$ cat config.mk
export PLATFORM = ihp-sg13g2
export DESIGN_NAME = adder_arbiter
export DESIGN_NICKNAME = d
export VERILOG_FILES = /design/src/rtl/adder_arbiter.sv
export SDC_FILE = /design/constraint.sdc
export NUM_CORES = 1
export LEC_CHECK = 0
export ABC_AREA = 1
export BUFFER_PORTS_ARGS = -buffer_cell sg13g2_buf_2
export CAP_MARGIN = 20
export CORE_MARGIN = 25
export CORE_UTILIZATION = 40
export DETAILED_ROUTE_END_ITERATION = 12
export PLACE_DENSITY = 0.73
export SETUP_SLACK_MARGIN = 0.2
export SYNTH_ARGS = -nofsm -noshare
export SYNTH_HDL_FRONTEND = slang
export SYNTH_SLANG_ARGS = --single-unit
$ cat constraint.sdc
create_clock -name clk -period 1.3 [get_ports clk]
set_input_delay 0.195 -clock clk [delete_from_list [all_inputs] [get_ports clk]]
set_output_delay 0.195 -clock clk [all_outputs]
set_load 0.005 [all_outputs]
$ cat src/rtl/adder_arbiter.sv
// Round-robin arbiter sharing one external WIDTH-bit adder among NUM_REQ requesters.
// Latency: grant in cycle T, operands on adder in T+1, tagged response valid from T+2; one op in flight.
// Backpressure: response held stable until rsp_ready; no new grant is issued until it is accepted.
module adder_arbiter #(
    parameter int NUM_REQ = 4,
    parameter int WIDTH   = 32,
    parameter int ID_W    = 2,
    parameter int CNT_W   = 16
) (
    input  logic                     clk,
    input  logic                     reset,
    input  logic [NUM_REQ-1:0]       req_valid,
    input  logic [NUM_REQ*WIDTH-1:0] req_a,
    input  logic [NUM_REQ*WIDTH-1:0] req_b,
    output logic [NUM_REQ-1:0]       req_ready,
    output logic [WIDTH-1:0]         adder_a,
    output logic [WIDTH-1:0]         adder_b,
    input  logic [WIDTH-1:0]         adder_y,
    output logic                     rsp_valid,
    input  logic                     rsp_ready,
    output logic [WIDTH-1:0]         rsp_y,
    output logic [ID_W-1:0]          rsp_id,
    output logic                     busy,
    output logic [CNT_W-1:0]         op_count
);

    typedef enum logic [1:0] {
        IDLE,
        EXEC,
        RESP
    } state_t;

    state_t            state;
    logic [ID_W-1:0]   ptr;
    logic [ID_W-1:0]   id_reg;
    logic [ID_W-1:0]   grant_idx;
    logic [ID_W-1:0]   next_ptr;
    logic              grant_found;
    logic [WIDTH-1:0]  op_a;
    logic [WIDTH-1:0]  op_b;
    logic [WIDTH-1:0]  y_reg;
    logic              rsp_valid_q;
    logic              busy_q;

    // First valid requester at or after ptr, wrapping modulo NUM_REQ.
    always_comb begin
        logic [ID_W-1:0] cand;
        cand        = '0;
        grant_idx   = '0;
        grant_found = 1'b0;
        for (int k = 0; k < NUM_REQ; k++) begin
            cand = ID_W'((int'(ptr) + k) % NUM_REQ);
            if (!grant_found && req_valid[cand]) begin
                grant_idx   = cand;
                grant_found = 1'b1;
            end
        end
    end

    assign next_ptr = (grant_idx == ID_W'(NUM_REQ - 1)) ? '0 : grant_idx + 1'b1;

    // Ready is masked by reset so nothing handshakes while reset is held.
    always_comb begin
        req_ready = '0;
        if (reset && (state == IDLE) && grant_found) begin
            req_ready[grant_idx] = 1'b1;
        end
    end

    always_ff @(posedge clk) begin
        if (!reset) begin
            state       <= IDLE;
            ptr         <= '0;
            op_a        <= '0;
            op_b        <= '0;
            y_reg       <= '0;
            id_reg      <= '0;
            op_count    <= '0;
            rsp_valid_q <= 1'b0;
            busy_q      <= 1'b0;
        end else begin
            case (state)
                IDLE: begin
                    if (grant_found) begin
                        op_a   <= req_a[int'(grant_idx)*WIDTH +: WIDTH];
                        op_b   <= req_b[int'(grant_idx)*WIDTH +: WIDTH];
                        id_reg <= grant_idx;
                        ptr    <= next_ptr;
                        state  <= EXEC;
                        busy_q <= 1'b1;
                    end
                end
                EXEC: begin
                    y_reg       <= adder_y;
                    state       <= RESP;
                    rsp_valid_q <= 1'b1;
                end
                RESP: begin
                    if (rsp_ready) begin
                        op_count    <= op_count + 1'b1;
                        state       <= IDLE;
                        rsp_valid_q <= 1'b0;
                        busy_q      <= 1'b0;
                    end
                end
                default: begin
                    state       <= IDLE;
                    rsp_valid_q <= 1'b0;
                    busy_q      <= 1'b0;
                end
            endcase
        end
    end

    assign adder_a   = op_a;
    assign adder_b   = op_b;
    assign rsp_valid = rsp_valid_q;
    assign rsp_y     = y_reg;
    assign rsp_id    = id_reg;
    assign busy      = busy_q;

endmodule

$ cat ihp-sg13g2_excerpts/config.mk
# Some lines of ihp-sg13g2/config.mk
# A value set with ?= is a default, which the design's own settings replace.
export DONT_USE_CELLS += \
sg13g2_lgcp_1 \
sg13g2_sighold \
sg13g2_slgcp_1 \
sg13g2_dfrbp_2
export CORE_MARGIN ?= 17.5
export PLACE_DENSITY ?= 0.65
export MIN_ROUTING_LAYER    ?= Metal2
export MAX_ROUTING_LAYER    ?= Metal5
$ cat ihp-sg13g2_excerpts/tech.lef
# Some lines of ihp-sg13g2/lef/sg13g2_tech.lef
LAYER Metal1
  TYPE ROUTING ;
  DIRECTION HORIZONTAL ;
  PITCH 0.42 ;
  WIDTH 0.16 ;
END Metal1
LAYER Metal2
  TYPE ROUTING ;
  DIRECTION VERTICAL ;
  PITCH 0.48 ;
  WIDTH 0.20 ;
END Metal2
LAYER Metal3
  TYPE ROUTING ;
  DIRECTION HORIZONTAL ;
  PITCH 0.42 ;
  WIDTH 0.20 ;
END Metal3
LAYER Metal4
  TYPE ROUTING ;
  DIRECTION VERTICAL ;
  PITCH 0.48 ;
  WIDTH 0.20 ;
END Metal4
LAYER Metal5
  TYPE ROUTING ;
  DIRECTION HORIZONTAL ;
  PITCH 0.42 ;
  WIDTH 0.20 ;
END Metal5
# Some lines of ihp-sg13g2/lef/sg13g2_stdcell.lef
SITE CoreSite
  CLASS CORE ;
  SIZE 0.48 BY 3.78 ;
END CoreSite
$ cat ihp-sg13g2_excerpts/setRC.tcl
# Some lines of ihp-sg13g2/setRC.tcl
# kohm/um and pF/um, for estimates until the routed wires are extracted.
set_layer_rc -layer Metal2 -resistance 2.53519E-03 -capacitance 1.69121E-04
set_layer_rc -layer Metal3 -resistance 1.54329E-03 -capacitance 1.82832E-04
set_layer_rc -layer Metal4 -resistance 6.31424E-04 -capacitance 1.66454E-04
set_layer_rc -layer Metal5 -resistance 6.84051E-04 -capacitance 8.57431E-05
set_wire_rc -signal -resistance 2.07259E-03 -capacitance 1.73072E-04
set_wire_rc -clock -resistance 2.48603E-03 -capacitance 1.44812E-04
$ cat ihp-sg13g2_excerpts/cells.lib
/* An excerpt, not the whole library; the values are those that the flow read. It holds, for a
   selection of cell families, the type with the most total area after synthesis (run 1). Some cells
   of the worst setup path after synthesis (run 1) are included. Delay tables are given for some
   arcs of that path, cut to the rows and columns near its slews and loads. Other cells, attributes
   and tables are omitted. */
/* ihp-sg13g2/lib/sg13g2_stdcell_typ_1p20V_25C.lib */
library (sg13g2_stdcell_typ_1p20V_25C) {
  delay_model : table_lookup;
  capacitive_load_unit (1,pf);
  leakage_power_unit : "1pW";
  time_unit : "1ns";
  voltage_unit : "1V";
  nom_temperature : 25;
  nom_voltage : 1.2;
  operating_conditions (sg13g2_stdcell_typ_1p20V_25C) {
    process : 1;
    temperature : 25;
    voltage : 1.2;
  }
  lu_table_template (TIMING_DELAY_7x7ds1) {
    variable_1 : input_net_transition;
    variable_2 : total_output_net_capacitance;
  }
  cell (sg13g2_a21oi_1) {
    area : 9.072;
    cell_leakage_power : 114.477;
    pin (Y) {
      direction : "output";
      function : "!((A1*A2)+B1)";
      max_capacitance : 0.3;
    }
    pin (A1) {
      direction : "input";
      capacitance : 0.00301392;
      rise_capacitance : 0.00298592;
      fall_capacitance : 0.00304192;
    }
    pin (A2) {
      direction : "input";
      capacitance : 0.00304949;
      rise_capacitance : 0.00309582;
      fall_capacitance : 0.00300316;
    }
    pin (B1) {
      direction : "input";
      capacitance : 0.00287829;
      rise_capacitance : 0.0029488;
      fall_capacitance : 0.00280779;
    }
  }
  cell (sg13g2_and2_1) {
    area : 9.072;
    pin (X) {
      direction : "output";
      function : "(A*B)";
      max_capacitance : 0.3;
      timing () {
        related_pin : "B";
        timing_sense : positive_unate;
        timing_type : combinational;
        cell_fall (TIMING_DELAY_7x7ds1) {
          index_1 ("0.0186, 0.0966, 0.174");
          index_2 ("0.001, 0.0234, 0.039");
          values ( \
            "0.0614448, 0.117965, 0.153018", \
            "0.0973659, 0.155017, 0.190214", \
            "0.120862, 0.179861, 0.215178" \
          );
        }
      }
    }
    pin (A) {
      direction : "input";
      capacitance : 0.00254256;
      rise_capacitance : 0.00254437;
      fall_capacitance : 0.00254074;
    }
    pin (B) {
      direction : "input";
      capacitance : 0.00253612;
      rise_capacitance : 0.0025895;
      fall_capacitance : 0.00248274;
    }
  }
  cell (sg13g2_buf_8) {
    area : 23.5872;
    pin (X) {
      direction : "output";
      function : "A";
      max_capacitance : 2.4;
      timing () {
        related_pin : "A";
        timing_sense : positive_unate;
        timing_type : combinational;
        cell_fall (TIMING_DELAY_7x7ds1) {
          index_1 ("0.0186, 0.0966");
          index_2 ("0.001, 0.1872, 0.312");
          values ( \
            "0.0630408, 0.128584, 0.164302", \
            "0.100198, 0.166951, 0.202729" \
          );
        }
      }
    }
    pin (A) {
      direction : "input";
      capacitance : 0.00856578;
      rise_capacitance : 0.00870885;
      fall_capacitance : 0.00842272;
    }
  }
  cell (sg13g2_dfrbpq_1) {
    area : 48.9888;
    cell_leakage_power : 510.516;
    pin (Q) {
      direction : "output";
      function : "IQ";
      max_capacitance : 0.3;
    }
    pin (CLK) {
      direction : "input";
      capacitance : 0.00276968;
      rise_capacitance : 0.00296935;
      fall_capacitance : 0.00253673;
    }
    pin (D) {
      direction : "input";
      capacitance : 0.00141962;
      rise_capacitance : 0.00140953;
      fall_capacitance : 0.00142972;
    }
    pin (RESET_B) {
      direction : "input";
      capacitance : 0.00508666;
      rise_capacitance : 0.00509659;
      fall_capacitance : 0.00507838;
    }
    ff (IQ,IQN) {
      clear : "RESET_B'";
      clocked_on : "CLK";
      next_state : "D";
    }
  }
  cell (sg13g2_inv_8) {
    area : 18.144;
    pin (Y) {
      direction : "output";
      function : "!(A)";
      max_capacitance : 2.4;
      timing () {
        related_pin : "A";
        timing_sense : negative_unate;
        timing_type : combinational;
        cell_rise (TIMING_DELAY_7x7ds1) {
          index_1 ("0.0186, 0.0966");
          index_2 ("0.001, 0.1872");
          values ( \
            "0.0163317, 0.0846279", \
            "0.0300496, 0.127015" \
          );
        }
      }
    }
    pin (A) {
      direction : "input";
      capacitance : 0.0224507;
      rise_capacitance : 0.0228521;
      fall_capacitance : 0.0220493;
    }
  }
  cell (sg13g2_nand3_1) {
    area : 9.072;
    cell_leakage_power : 87.1848;
    pin (Y) {
      direction : "output";
      function : "!(A*B*C)";
      max_capacitance : 0.3;
      timing () {
        related_pin : "B";
        timing_sense : negative_unate;
        timing_type : combinational;
        cell_fall (TIMING_DELAY_7x7ds1) {
          index_1 ("0.0186, 0.0966, 0.174");
          index_2 ("0.001, 0.0234");
          values ( \
            "0.0533148, 0.188643", \
            "0.0793009, 0.223065", \
            "0.0964369, 0.254611" \
          );
        }
      }
    }
    pin (A) {
      direction : "input";
      capacitance : 0.00287977;
      rise_capacitance : 0.00291574;
      fall_capacitance : 0.0028438;
    }
    pin (B) {
      direction : "input";
      capacitance : 0.00300949;
      rise_capacitance : 0.00311491;
      fall_capacitance : 0.00290407;
    }
    pin (C) {
      direction : "input";
      capacitance : 0.00297917;
      rise_capacitance : 0.00310025;
      fall_capacitance : 0.00285809;
    }
  }
  cell (sg13g2_o21ai_1) {
    area : 9.072;
    cell_leakage_power : 126.64;
    pin (Y) {
      direction : "output";
      function : "!((A1+A2)*B1)";
      max_capacitance : 0.3;
    }
    pin (A1) {
      direction : "input";
      capacitance : 0.00337155;
      rise_capacitance : 0.00346418;
      fall_capacitance : 0.00327892;
    }
    pin (A2) {
      direction : "input";
      capacitance : 0.0033406;
      rise_capacitance : 0.00352754;
      fall_capacitance : 0.00315366;
    }
    pin (B1) {
      direction : "input";
      capacitance : 0.00320963;
      rise_capacitance : 0.00329962;
      fall_capacitance : 0.00311964;
    }
  }
}
* Yosys cells after proc, flatten, opt, wreduce, memory -nomap -nowiden
Index checks and enable logic that the tools add are counted.
** Storage, ports and cells
- Output and inout bits :: 120
- Bits in registers :: 120
- Word-level logic and storage cells :: 71
- Input bits :: 295
** Operators by class
- Reductions and logical operators :: 15
- Shifts and indexed selects :: 2
- Equality and inequality tests :: 5
- Add/subtract/negate cells :: 5
- Muxes and demuxes :: 27
- Order comparisons :: 6
- Bitwise gates (word level) :: 2
** Operators by type and width (number)
- $shiftx 128x8->32 :: 2
- $add 16x1->16 const B :: 1
- $lt 2x3->1 const B :: 5
- $mux 2 :: 7
- $mux 1 :: 11
- $bmux 1 s2 :: 4
- $reduce_and 2->1 :: 4
- $logic_and 1x1->1 :: 6
- $pmux 1 s3 :: 2
- $pmux 2 s3 :: 1
- $add 2x1->2 const B :: 2
- $add 2x2->2 const B :: 2
- $eq 2x2->1 const B :: 2
- $mux 4 :: 1
- $ne 2x2->1 const B :: 2
- $logic_not 1->1 :: 3
- $reduce_and 3->1 :: 1
- $demux 1 s2 :: 1
- $eq 2x1->1 const B :: 1
- $ge 2x1->1 const B :: 1
- $logic_not 2->1 :: 1
- $not 1->1 :: 2

* Logic depth before layout (Yosys ltp)
Gate-level depths: netlist (run 1).
- Depth in word-level cells :: 17
- Gate-level depth with buffers :: 16
- Gate-level depth less buffers :: 13

* Worst setup path before layout (run 1)
OpenSTA, ideal clock, no wires.
- Path type :: reg-to-reg
- Start :: reg ptr[0]
- End :: reg op_a[24], in the netlist adder_a[24]
- Data required time :: 1.179 ns
- Period minus slack after synthesis :: 1.392 ns
- Library setup time :: 0.121 ns
- Slack :: -0.092 ns
- Stages on the path, launching flop included :: 16
- Buffers on the path :: 4
- Arrival time :: 1.271 ns
- Cells stage by stage :: dfrbpq_1 buf_8 nor2_2 a21oi_2 nand2_1 and2_1 nand3_1 nand3_1 buf_8 inv_8 nor2_2 buf_16 buf_16 a21oi_2 nor2b_1 nor2_2
** Between the ends
- Word-level cells in the longest chain between the ends :: 13
- Elaborated cells on any way between the ends :: 27
- Those cells by class :: add/sub (3); shift (1); mux (16); reduce/logical (7)
** RTL lines
- start, declared :: line 34 : logic [ID_W-1:0] ptr;
- start signal, assigned :: line 88 : ptr <= next_ptr;
- parallel branches: the longest is 13 deep, another holds $add 2x1->2
- end signal, assigned :: line 85 : op_a <= req_a[int'(grant_idx)*WIDTH +: WIDTH];
- end, declared :: line 39 : logic [WIDTH-1:0] op_a;
Several ways; the timed one is not identified. The select of a mux whose other input is x is not followed.
A chain may end at the register's enable or synchronous reset.

* Worst setup path after layout (run 1)
- Start :: reg ptr[0]
- End :: out req_ready[0]
** Between the ends
- Word-level cells in the longest chain between the ends :: 17
- Elaborated cells on any way between the ends :: 32
- Those cells by class :: add/sub (3); order compare (2); mux (19); reduce/logical (8)
** RTL lines
- parallel branches: the longest is 16 deep, another holds $lt 2x3->1
- $mux 4 * :: line 65 : if (reset && (state == IDLE) && grant_found) begin
- end, declared :: line 15 : output logic [NUM_REQ-1:0] req_ready,
Mark *: on every way between the ends. The select of a mux whose other input is x is not followed.

* Use of the excerpt's cells after synthesis (run 1)
** Instances and area
- dfrbpq_1 :: number 120, area 5878.7 µm²
- nand3_1 :: number 167, area 1515.0 µm²
- o21ai_1 :: number 101, area 916.3 µm²
- a21oi_1 :: number 83, area 753.0 µm²
- buf_8 :: number 15, area 353.8 µm²
- and2_1 :: number 2, area 18.1 µm²
- inv_8 :: number 1, area 18.1 µm²
- types not in the excerpt (23) :: number 460, area 4037.0 µm²
- total :: number 949, area 13490.0 µm²

* Worst setup path after synthesis (run 1), arc by arc
OpenSTA, ideal clock, no wires.
** Start of the path
- Path type :: reg-to-reg
- Launch clock arrival :: 0.0000 ns
** Arc by arc
- dfrbpq_1 :: pins CLK->Q, edges rise->rise, input transition 0.0000 ns, fanout 4, output load 0.0180 pF, cell delay 0.1968 ns
- buf_8 :: pins A->X, edges rise->rise, input transition 0.0825 ns, fanout 10, output load 0.0463 pF, cell delay 0.1048 ns
- nor2_2 :: pins A->Y, edges rise->fall, input transition 0.0388 ns, fanout 1, output load 0.0055 pF, cell delay 0.0365 ns
- a21oi_2 :: pins B1->Y, edges fall->rise, input transition 0.0236 ns, fanout 2, output load 0.0087 pF, cell delay 0.0650 ns
- nand2_1 :: pins A->Y, edges rise->fall, input transition 0.0625 ns, fanout 2, output load 0.0053 pF, cell delay 0.0632 ns
- and2_1 :: pins B->X, edges fall->fall, input transition 0.0500 ns, fanout 3, output load 0.0086 pF, cell delay 0.0953 ns
- nand3_1 :: pins B->Y, edges fall->rise, input transition 0.0381 ns, fanout 1, output load 0.0031 pF, cell delay 0.0428 ns
- nand3_1 :: pins B->Y, edges rise->fall, input transition 0.0361 ns, fanout 1, output load 0.0084 pF, cell delay 0.1046 ns
- buf_8 :: pins A->X, edges fall->fall, input transition 0.0950 ns, fanout 5, output load 0.0391 pF, cell delay 0.1131 ns
- inv_8 :: pins A->Y, edges fall->rise, input transition 0.0324 ns, fanout 10, output load 0.0312 pF, cell delay 0.0307 ns
- nor2_2 :: pins B->Y, edges rise->fall, input transition 0.0259 ns, fanout 2, output load 0.0203 pF, cell delay 0.0472 ns
- buf_16 :: pins A->X, edges fall->fall, input transition 0.0516 ns, fanout 10, output load 0.0814 pF, cell delay 0.0932 ns
- buf_16 :: pins A->X, edges fall->fall, input transition 0.0320 ns, fanout 10, output load 0.0587 pF, cell delay 0.0798 ns
- a21oi_2 :: pins A1->Y, edges fall->rise, input transition 0.0273 ns, fanout 1, output load 0.0023 pF, cell delay 0.0493 ns
- nor2b_1 :: pins B_N->Y, edges rise->rise, input transition 0.0554 ns, fanout 1, output load 0.0058 pF, cell delay 0.1156 ns
- nor2_2 :: pins B->Y, edges rise->fall, input transition 0.0716 ns, fanout 1, output load 0.0014 pF, cell delay 0.0334 ns
** End of the path
- Arrival time :: 1.2712 ns
- Data required time :: 1.1788 ns
- Slack :: -0.0924 ns

==> results of run 1 <==
-- area by class of cell --
class                   instances  share of cell area, %
multi-input cells             696                   29.3
flip-flops and latches        120                   26.1
tie cells                     120                   3.86
clock buffers                  51                   6.73
clock inverters                 8                  0.193
inverters                      57                   1.61
repair buffers                676                   32.2
-- metal layers --
| layer | wire length, um | vias to the layer above | share of wire (%) |
|---|---|---|---|
| Metal3 | 23200 | 399 | 44 |
| Metal1 | - | 4707 | - |
| Metal4 | 2670 | 0 | 5.1 |
| Metal5 | 0 | - | 0 |
| Metal2 | 26300 | 4329 | 50 |
-- critical path, cell delays in order, from the launching register on --
cell and delay, ns:
dfrbpq_2 0.21, buf_8 0.09, nor2_2 0.04, a21oi_2 0.10
nand2_2 0.07, and2_1 0.10, nand3_1 0.05, nand3_1 0.12
buf_8 0.12, buf_16 0.07, nor2_2 0.09, buf_8 0.10
inv_4 0.02, nor2_2 0.04, buf_2 0.08
-- timing repair --
action                                  CTS  global route
resized for setup                        86            63
gates cloned                              0             0
endpoints found under the hold margin    30             0
endpoints found under the setup margin   83           102
pin swaps                                28            34
hold buffers                             30             0
setup buffers                            31            19
-- path summary, 6_finish.rpt --
kind	start	endpoint	slack, ns	cells past startpoint
worst max-delay path	ptr[0]$_SDFFE_PN0P_	req_ready[0]	-0.57	14
worst min-delay path	adder_y[17]	rsp_y[17]$_SDFFE_PN0P_	0.03	3
worst max register to register	ptr[0]$_SDFFE_PN0P_	adder_a[27]$_SDFFE_PN0P_	-0.47	18
worst min register to register	rsp_id[0]$_SDFFE_PN0P_	rsp_id[0]$_SDFFE_PN0P_	0.32	2
-- Yosys cell counts, types with 2 or more instances --
library cell,number,area share (%)
nor3_2,3,0.36
buf_2,18,1.2
nor3_1,16,1.1
and2_1,2,0.13
a21oi_1,83,5.6
a21oi_2,21,2.3
buf_8,15,2.6
buf_16,4,1.3
inv_2,3,0.16
nand4_1,3,0.24
buf_4,7,0.75
nand2_1,116,6.2
nor2_1,61,3.3
o21ai_1,101,6.8
dfrbpq_1,120,44
buf_1,31,1.7
nand2_2,7,0.56
nor2b_1,67,4.5
inv_1,53,2.1
nand3_1,167,11
nor2_2,42,3.4
-- flip-flops by register name (all words and copies together), names as in the netlist --
signal and cells:
busy 1, ptr 2, state 2, adder_b 32
adder_a 32, op_count 16, rsp_valid 1, rsp_y 32
rsp_id 2
-- power by group through the flow --
stage | Sequential (mW) | Clock [mW] | Combinational, mW
final | 6.79 | 5.20 | 14.6
after global routing | 6.85 | 5.45 | 15.8
after CTS | 6.77 | 5.20 | 13.6
after detailed placement | 6.80 | 0 | 11.9
after global placement | 6.77 | 0 | 11.7
after floorplan | 6.75 | 0 | 7.52
-- cell families (layout without fill, tap and decap cells) --
family | Yosys count | in the layout
AO/OA/AOI/OAI | 206 | 206
other | 1 | 120
flip-flops | 120 | 120
buffers and inverters | 132 | 792
XOR/XNOR | 2 | 2
AND/OR/NAND/NOR | 488 | 488
==> flow_metrics.env, run 1 <==
export IMPL_placed_cell_area_sq_um=19200
export IMPL_die_x_um=234
export IMPL_grt_max_degree=17
export IMPL_grt_total_usage_pct=12.1
export IMPL_grt_pass1_vias=9415
export IMPL_nNetsFinal=2015
export IMPL_power_density_nw_per_um2=1180
export IMPL_arrival_ns=1.67
export IMPL_synth_area_per_cell_sq_um=14.2
export IMPL_status="finished with violations"
export IMPL_period_needed_ns=1.87
export IMPL_htreeDepth=5
export IMPL_postLayoutCellArea_sq_um=22600
export IMPL_floorplan_initialDensity_pct=40.7
export IMPL_cts_tree="built"
export IMPL_synth_compound_area_share_pct=14.7
export IMPL_setup_tns_ns=-26.95
export IMPL_via_count=9435
export IMPL_holdWs_ns=0.0340
export IMPL_rsz0062_at_grt="true"
export IMPL_leakage_nw=866
export IMPL_end_kind="output pin"
export IMPL_die_h_um=234
export IMPL_synthCells=949
export IMPL_rows=48
export IMPL_grt_use_metal3_pct=19.6
export IMPL_clock_tree_root_cell="buf_8"
export IMPL_ys_seq_elements=120
export IMPL_final_antenna_net_count=0
export IMPL_p_sw_share_pct=33.5
export IMPL_io_pins=415
export IMPL_path_class="reg -> out"
export IMPL_drive_gt1_share_pct=43.9
export IMPL_pre_cts_ws_ns=-0.483
export IMPL_hold_violations=0
export IMPL_yosys_warnings=1
export IMPL_final_cell_mix="454 x buf_2, 167 x nand3_1, 120 x tiehi"
export IMPL_n_antenna_cell=0
export IMPL_gr_total_overflow=0
export IMPL_switching_power_mw=8.91
export IMPL_cp_start_kind="flip-flop"
export IMPL_fin_crit_sh_pct=144
export IMPL_gp_congestion=0.636
export IMPL_layout_commonest_cell="buf_2"
export IMPL_fmax_mhz=535
export IMPL_taps=0
export IMPL_wl_um=52200
export IMPL_path_max_fanout=4
export IMPL_ir_drop_v=0.0236
export IMPL_wl_per_cell_um=30.2
export IMPL_placed_cells=1589
export IMPL_synth_xor_area_share_pct=0.215
export IMPL_cts_buffers=49
export IMPL_io_buffers=414
export IMPL_fin_ws_ns=-0.568
export IMPL_final_core_util_pct=68.0
export IMPL_grt_use_metal4_pct=0.479
export IMPL_fin_skew_ns=0.0150
export IMPL_drv_fanout=1
export IMPL_synth_comb_area_leader="simple AND/OR/NAND/NOR gates"
export IMPL_antenna_found_initial=0
export IMPL_register_area_sq_um=5890
export IMPL_drv_slew=0
export IMPL_drc=0
export IMPL_final_cells=1728
export IMPL_muxShareOfSynthArea_pct=0
export IMPL_metal2_usage_pct=29.4
export IMPL_gr_max_usage_layer="Metal2"
export IMPL_clkLatencyLatePin_ns=0.37
export IMPL_combPwrFrac_pct=54.9
export IMPL_fillCellCount=1654
export IMPL_clock_sinks=120
export IMPL_synthSimpleGateAreaFrac_pct=31.4
export IMPL_worstMarginPinSlew_ns=0.218
export IMPL_violations="max-fanout violations, negative setup slack"
export IMPL_power_mw=26.6
export IMPL_clock_path_buffers=3
export IMPL_hp_class="in -> reg"
export IMPL_power_share_clock_pct=19.6
export IMPL_power_frac_seq_pct=25.5
export IMPL_ys_seq_area_share_pct=43.6
export IMPL_cts_clk_slew_worst_paths_ns=0.02
export IMPL_area_delta_synth_final_pct=67.2
export IMPL_synth_ff_type="dfrbpq_1"
export IMPL_viasPerCell=5.46
export IMPL_cp_required_ns=1.11
export IMPL_syn_cell_area_sq_um=13500
export IMPL_relSlewSlack_pct=91.3
export IMPL_core_area_sq_um=33200
export IMPL_post_synth_num_cell_types=30
export IMPL_die_area_sq_um=54600
export IMPL_drt_pass1_iterations=5
export IMPL_hpwl_um=40000
export IMPL_intPower_mw=17.7
export IMPL_grt_pass1_wl_um=72600
export IMPL_cap_violations=0
export IMPL_setup_viol=78
export IMPL_multi_input_area_sq_um=6610
export IMPL_drt_iter0_markers=618
(Power assumes the default switching activity.)
==> run 2, diff against run 1 <==
Settings changed: REMOVE_ABC_BUFFERS from default to 1.
==> run 2 against run 1 <==
Net effect:
- the flow still finishes with violations (max-fanout violations, negative setup slack)
- final cell count decreased by 1.2%
- critical path type unchanged
- fmax increased by 2.3%
- sequential cell count unchanged
- die area unchanged
- sequential power about the same
- critical endpoint is now req_ready[3]
==> flow_metrics.env, run 2 (synthesis gave the netlist of run 1 again) <==
export IMPL_status="finished with violations"
export IMPL_violations="max-fanout violations, negative setup slack"
export IMPL_grt_pass1_wl_um=68000
export IMPL_cts_buffers=49
export IMPL_combPwrFrac_pct=54.0
export IMPL_layout_commonest_cell="buf_2"
export IMPL_fin_ws_ns=-0.525
export IMPL_fmax_mhz=548
export IMPL_slowest_stage="dfrbpq_2"
export IMPL_fin_skew_ns=0.00825
export IMPL_grt_total_usage_pct=11.2
export IMPL_cap_violations=0
export IMPL_placed_cells=1576
export IMPL_cts_tree="built"
export IMPL_worstHoldPathCells=3
export IMPL_htreeDepth=5
export IMPL_io_buffers=414
export IMPL_cts_clk_slew_worst_paths_ns=0.02
export IMPL_reg2reg_depth=18
export IMPL_wl_um=48900
export IMPL_grt_pass1_vias=9104
export IMPL_final_antenna_net_count=0
export IMPL_period_needed_ns=1.83
export IMPL_power_share_clock_pct=19.9
export IMPL_worstHoldStart="adder_y[9]"
export IMPL_core_area_sq_um=33200
export IMPL_io_pins=415
export IMPL_cp_start_kind="flip-flop"
export IMPL_drt_iter0_markers=641
export IMPL_setup_viol=72
export IMPL_worstMarginPinSlew_ns=0.215
export IMPL_hpwl_um=38200
export IMPL_cp_required_ns=1.11
export IMPL_fin_crit_sh_pct=140
export IMPL_hold_violations=0
export IMPL_via_count=9074
export IMPL_n_antenna_cell=0
export IMPL_rows=48
export IMPL_grt_max_degree=17
export IMPL_final_cell_mix="446 x buf_2, 167 x nand3_1, 120 x tiehi"
export IMPL_clock_path_buffers=3
export IMPL_arrival_ns=1.63
export IMPL_power_mw=26.0
export IMPL_end_kind="output pin"
export IMPL_path_class="reg -> out"
export IMPL_die_x_um=234
export IMPL_ir_drop_v=0.0376
export IMPL_floorplan_initialDensity_pct=40.7
export IMPL_switching_power_mw=8.52
export IMPL_clock_sinks=120
export IMPL_path_max_fanout=8
export IMPL_r2r_end="adder_a[16]$_SDFFE_PN0P_"
export IMPL_power_density_nw_per_um2=1150
export IMPL_gr_total_overflow=0
export IMPL_r2r_start="ptr[0]$_SDFFE_PN0P_"
export IMPL_gp_congestion=0.636
export IMPL_antenna_found_initial=0
export IMPL_clock_tree_root_cell="buf_8"
export IMPL_area_delta_synth_final_pct=67.2
export IMPL_final_cells=1708
export IMPL_drc=0
export IMPL_p_sw_share_pct=32.8
export IMPL_rrSetupSlack_ns=-0.50
export IMPL_power_frac_seq_pct=26.1
export IMPL_taps=0
export IMPL_intPower_mw=17.5
export IMPL_relSlewSlack_pct=91.4
export IMPL_clkLatencyLatePin_ns=0.37
export IMPL_critPathMaxStageDelay_ns=0.20
export IMPL_path_cells="buf_8 -> o21ai_1 -> nand2_1 -> buf_1 -> buf_1 -> nand2_1 -> nand2_1 -> nand3_1 -> buf_8 -> inv_8 -> nor2_2 -> buf_8 -> inv_4 -> nor2_2 -> buf_2"
export IMPL_die_area_sq_um=54600
export IMPL_die_h_um=234
export IMPL_nNetsFinal=1997
export IMPL_hp_class="in -> reg"
export IMPL_hold_end="rsp_y[9]$_SDFFE_PN0P_"
export IMPL_rsz0062_at_grt="true"
export IMPL_drv_slew=0
export IMPL_drive_gt1_share_pct=44.3
export IMPL_leakage_nw=866
export IMPL_wl_per_cell_um=28.7
export IMPL_viasPerCell=5.31
export IMPL_drt_pass1_iterations=4
export IMPL_drv_fanout=1
==> run 2: cell type report <==
type,count,area (sq um)
fill,1641,10600
clock inverter,8,43.5
clock buffer,49,1500
sequential,120,5890
inverter,57,365
timing repair buffer,658,7250
tie,120,871
multi-input combinational,696,6630
==> run 2: power by group through the flow <==
stage / clock, mW / sequential, mW / combinational [mW]
finish: 5.17 / 6.77 / 14.0
global route: 5.43 / 6.85 / 15.2
CTS: 5.21 / 6.77 / 12.3
detailed placement: 0 / 6.79 / 11.3
global placement: 0 / 6.76 / 11.1
floorplan: 0 / 6.91 / 4.23
==> run 2: worst max path at each step <==
stage | end | from | cells after the start | slack, ns
6_report | req_ready[3] | ptr[0]$_SDFFE_PN0P_ | 15 | -0.53
5_1_grt | req_ready[3] | ptr[0]$_SDFFE_PN0P_ | 14 | -0.64
4_1_cts | req_ready[1] | ptr[0]$_SDFFE_PN0P_ | 13 | -0.51
3_5_place_dp | adder_b[30]$_SDFFE_PN0P_ | req_valid[3] | 14 | -0.45
3_3_place_gp | adder_a[10]$_SDFFE_PN0P_ | req_valid[3] | 14 | -0.29
2_1_floorplan | adder_a[15]$_SDFFE_PN0P_ | ptr[0]$_SDFFE_PN0P_ | 11 | -2.43
==> run 2: timing repair <==
| item | CTS | global route |
|---|---|---|
| hold buffers | 30 | 1 |
| setup endpoints to repair | 81 | 84 |
| pin swaps | 13 | 67 |
| setup buffers | 19 | 25 |
| resized for setup | 69 | 119 |
| endpoints found under the hold margin | 30 | 1 |
| gates cloned | 0 | 0 |
==> run 2: critical path, delay by kind of cell, from the launching register on <==
| family | cells | cell delay (ns) |
|---|---|---|
| AO/OA/AOI/OAI | 1 | 0.12 |
| AND/OR/NAND/NOR | 6 | 0.38 |
| flip-flops | 1 | 0.20 |
| buffers and inverters | 8 | 0.56 |
==> run 2: per-stage QoR <==
step	area (sq um)	worst slack [ns]	TNS, ns	hold WS, ns	util (%)
after floorplan	13300	-2.43	-187.93	0.281	-
after global placement	19100	-0.290	-17.28	0.292	57.5
after detailed placement	19100	-0.446	-23.54	0.293	57.5
after CTS	21600	-0.510	-25.80	0.000218	65.2
after global routing	22600	-0.643	-39.09	0.0140	68.0
final	22600	-0.525	-29.75	0.0570	68.0
==> run 2: metal layers <==
layer / vias up / global-route usage (%) / wire, um
Metal5: - / 0 / 0
Metal3: 313 / 18.0 / 21500
Metal1: 4661 / - / -
Metal4: 0 / 0.104 / 1740
Metal2: 4100 / 27.6 / 25700
==> run 3, diff against run 2 <==
Settings changed: CELL_PAD_IN_SITES_DETAIL_PLACEMENT from default to 2, CELL_PAD_IN_SITES_GLOBAL_PLACEMENT from default to 2, CORE_UTILIZATION 40 to 25, PLACE_DENSITY 0.73 to default, PLACE_DENSITY_LB_ADDON from default to 0.1.
==> run 3 against run 2 <==
Net effect:
- the run still ends with max-fanout violations, negative setup slack unresolved
- via count down 3.6%
- sequential share of layout area down 0.31 points
- largest power group unchanged
- critical path type is now reg -> reg
- clock power up 1%
==> flow_metrics.env, run 3 (synthesis gave the netlist of run 1 again) <==
export IMPL_status="finished with violations"
export IMPL_violations="max-fanout violations, negative setup slack"
export IMPL_wl_per_cell_um=32.3
export IMPL_fillCellCount=3692
export IMPL_drt_iter0_markers=334
export IMPL_antenna_found_initial=0
export IMPL_via_count=8743
export IMPL_drc=0
export IMPL_power_density_nw_per_um2=1150
export IMPL_cts_buffers=49
export IMPL_fin_skew_ns=0.00650
export IMPL_wl_um=55900
export IMPL_layout_commonest_cell="buf_2"
export IMPL_hold_violations=0
export IMPL_wl_metal2_um=30700
export IMPL_htreeDepth=5
export IMPL_critPathMaxStageDelay_ns=0.20
export IMPL_grt_total_usage_pct=8.93
export IMPL_path_class="reg -> reg"
export IMPL_drt_pass1_iterations=4
export IMPL_drv_slew=0
export IMPL_path_max_fanout=8
export IMPL_nNetsFinal=2020
export IMPL_wl_metal4_um=513
export IMPL_cap_violations=0
export IMPL_die_area_sq_um=79700
export IMPL_path_cells="buf_8 -> buf_2 -> a21oi_2 -> nand2_2 -> and2_2 -> nand3_1 -> nand3_1 -> buf_4 -> inv_8 -> nor2_2 -> buf_1 -> buf_1 -> buf_2 -> buf_8 -> buf_16 -> buf_16 -> buf_16 -> nand2_2 -> nand3_1 -> nor2b_1 -> nor2_2"
export IMPL_floorplan_initialDensity_pct=25.2
export IMPL_grt_pass1_vias=10100
export IMPL_end_kind="flip-flop"
export IMPL_grt_max_degree=17
export IMPL_cp_start_kind="flip-flop"
export IMPL_core_area_sq_um=53500
export IMPL_setup_viol=77
export IMPL_hp_class="in -> reg"
export IMPL_ir_drop_v=0.0314
export IMPL_taps=0
export IMPL_clock_sinks=120
export IMPL_die_x_um=282
export IMPL_power_mw=26.2
export IMPL_final_cell_mix="452 x buf_2, 167 x nand3_1, 120 x tiehi, 120 x buf_1, 117 x dfrbpq_1"
export IMPL_viasPerCell=5.05
export IMPL_relSlewSlack_pct=90.6
export IMPL_arrival_ns=2.10
export IMPL_area_delta_synth_final_pct=69.0
export IMPL_die_h_um=282
export IMPL_gp_congestion=0.601
export IMPL_postLayoutCellArea_sq_um=22800
export IMPL_final_antenna_net_count=0
export IMPL_placed_cell_area_sq_um=19300
export IMPL_register_area_sq_um=5880
export IMPL_grt_pass1_wl_um=79300
export IMPL_multi_input_area_sq_um=6590
export IMPL_fin_crit_sh_pct=142
export IMPL_leakage_nw=2050
export IMPL_cp_required_ns=1.56
export IMPL_worstMarginPinSlew_ns=0.237
export IMPL_cts_clk_slew_worst_paths_ns=0.03
export IMPL_slowest_stage="dfrbpq_2"
export IMPL_fmax_mhz=541
export IMPL_period_needed_ns=1.85
export IMPL_clkLatencyLatePin_ns=0.37
export IMPL_hpwl_um=45700
export IMPL_n_antenna_cell=0
export IMPL_dr_wl_metal3_um=24700
export IMPL_drive_gt1_share_pct=43.4
export IMPL_drv_fanout=1
export IMPL_setup_tns_ns=-33.01
export IMPL_clock_path_buffers=3
export IMPL_io_buffers=414
export IMPL_fin_ws_ns=-0.548
export IMPL_gr_total_overflow=0
export IMPL_rsz0062_at_grt="true"
export IMPL_io_pins=415
export IMPL_pre_cts_ws_ns=-0.354
export IMPL_rows=61
export IMPL_clock_tree_root_cell="buf_8"
export IMPL_cts_tree="built"
run 3: cell types whose count changed in the layout (fill, tap and decap cells not counted), sizes merged:
cell and change:
buf +22, dlygate4sd3 +1
run 3: through the flow:
stage	instances	hold WS, ns	utilization, %
2_1_floorplan	993	0.281	-
3_3_place_gp	1587	0.297	36.0
3_5_place_dp	1588	0.302	36.0
4_1_cts	1715	0.0408	41.7
5_1_grt	1731	0.0707	42.6
6_report	1731	0.0762	42.6
run 3: report_power, final:
group	switching (mW)	total [mW]	internal [mW]
sequential	0.350	6.76	6.41
clock	1.57	5.24	3.66
combinational	6.90	14.2	7.28
run 3: repair_timing:
| action | CTS | global route |
|---|---|---|
| pin swaps | 24 | 25 |
| hold buffers | 32 | 0 |
| setup buffers | 38 | 16 |
| gates resized for setup | 109 | 65 |
| setup endpoints to repair | 88 | 91 |
| hold endpoints to repair | 32 | 0 |
run 3: worst paths after layout:
path	start	to	slack [ns]	cells after the start
max	ptr[0]$_SDFFE_PN0P_	adder_a[11]$_SDFFE_PN0P_	-0.55	21
min	reset	state[1]$_SDFFE_PN0P_	0.08	3
max reg2reg	ptr[0]$_SDFFE_PN0P_	adder_a[11]$_SDFFE_PN0P_	-0.55	21
min reg2reg	rsp_id[0]$_SDFFE_PN0P_	rsp_id[0]$_SDFFE_PN0P_	0.31	2
run 3: critical path, delay by kind of cell, from the launching register on:
family | cells | cell delay, ns
AO/OA/AOI/OAI | 1 | 0.10
flip-flops | 1 | 0.20
buffers and inverters | 11 | 0.83
AND/OR/NAND/NOR | 9 | 0.58
run 3: layer usage:
metal	track usage (%)	vias up	part of all wire (%)
Metal5	0	-	0
Metal2	22.1	3993	55
Metal3	14.4	40	44
Metal1	-	4710	-
Metal4	0	0	0.92
run 3: final cells by class:
type | count | area share (%)
tie cells | 120 | 3.82
inverters | 57 | 1.65
repair buffers | 681 | 33.0
flip-flops and latches | 120 | 25.8
multi-input cells | 696 | 28.9
clock buffers | 49 | 6.60
clock inverters | 8 | 0.191
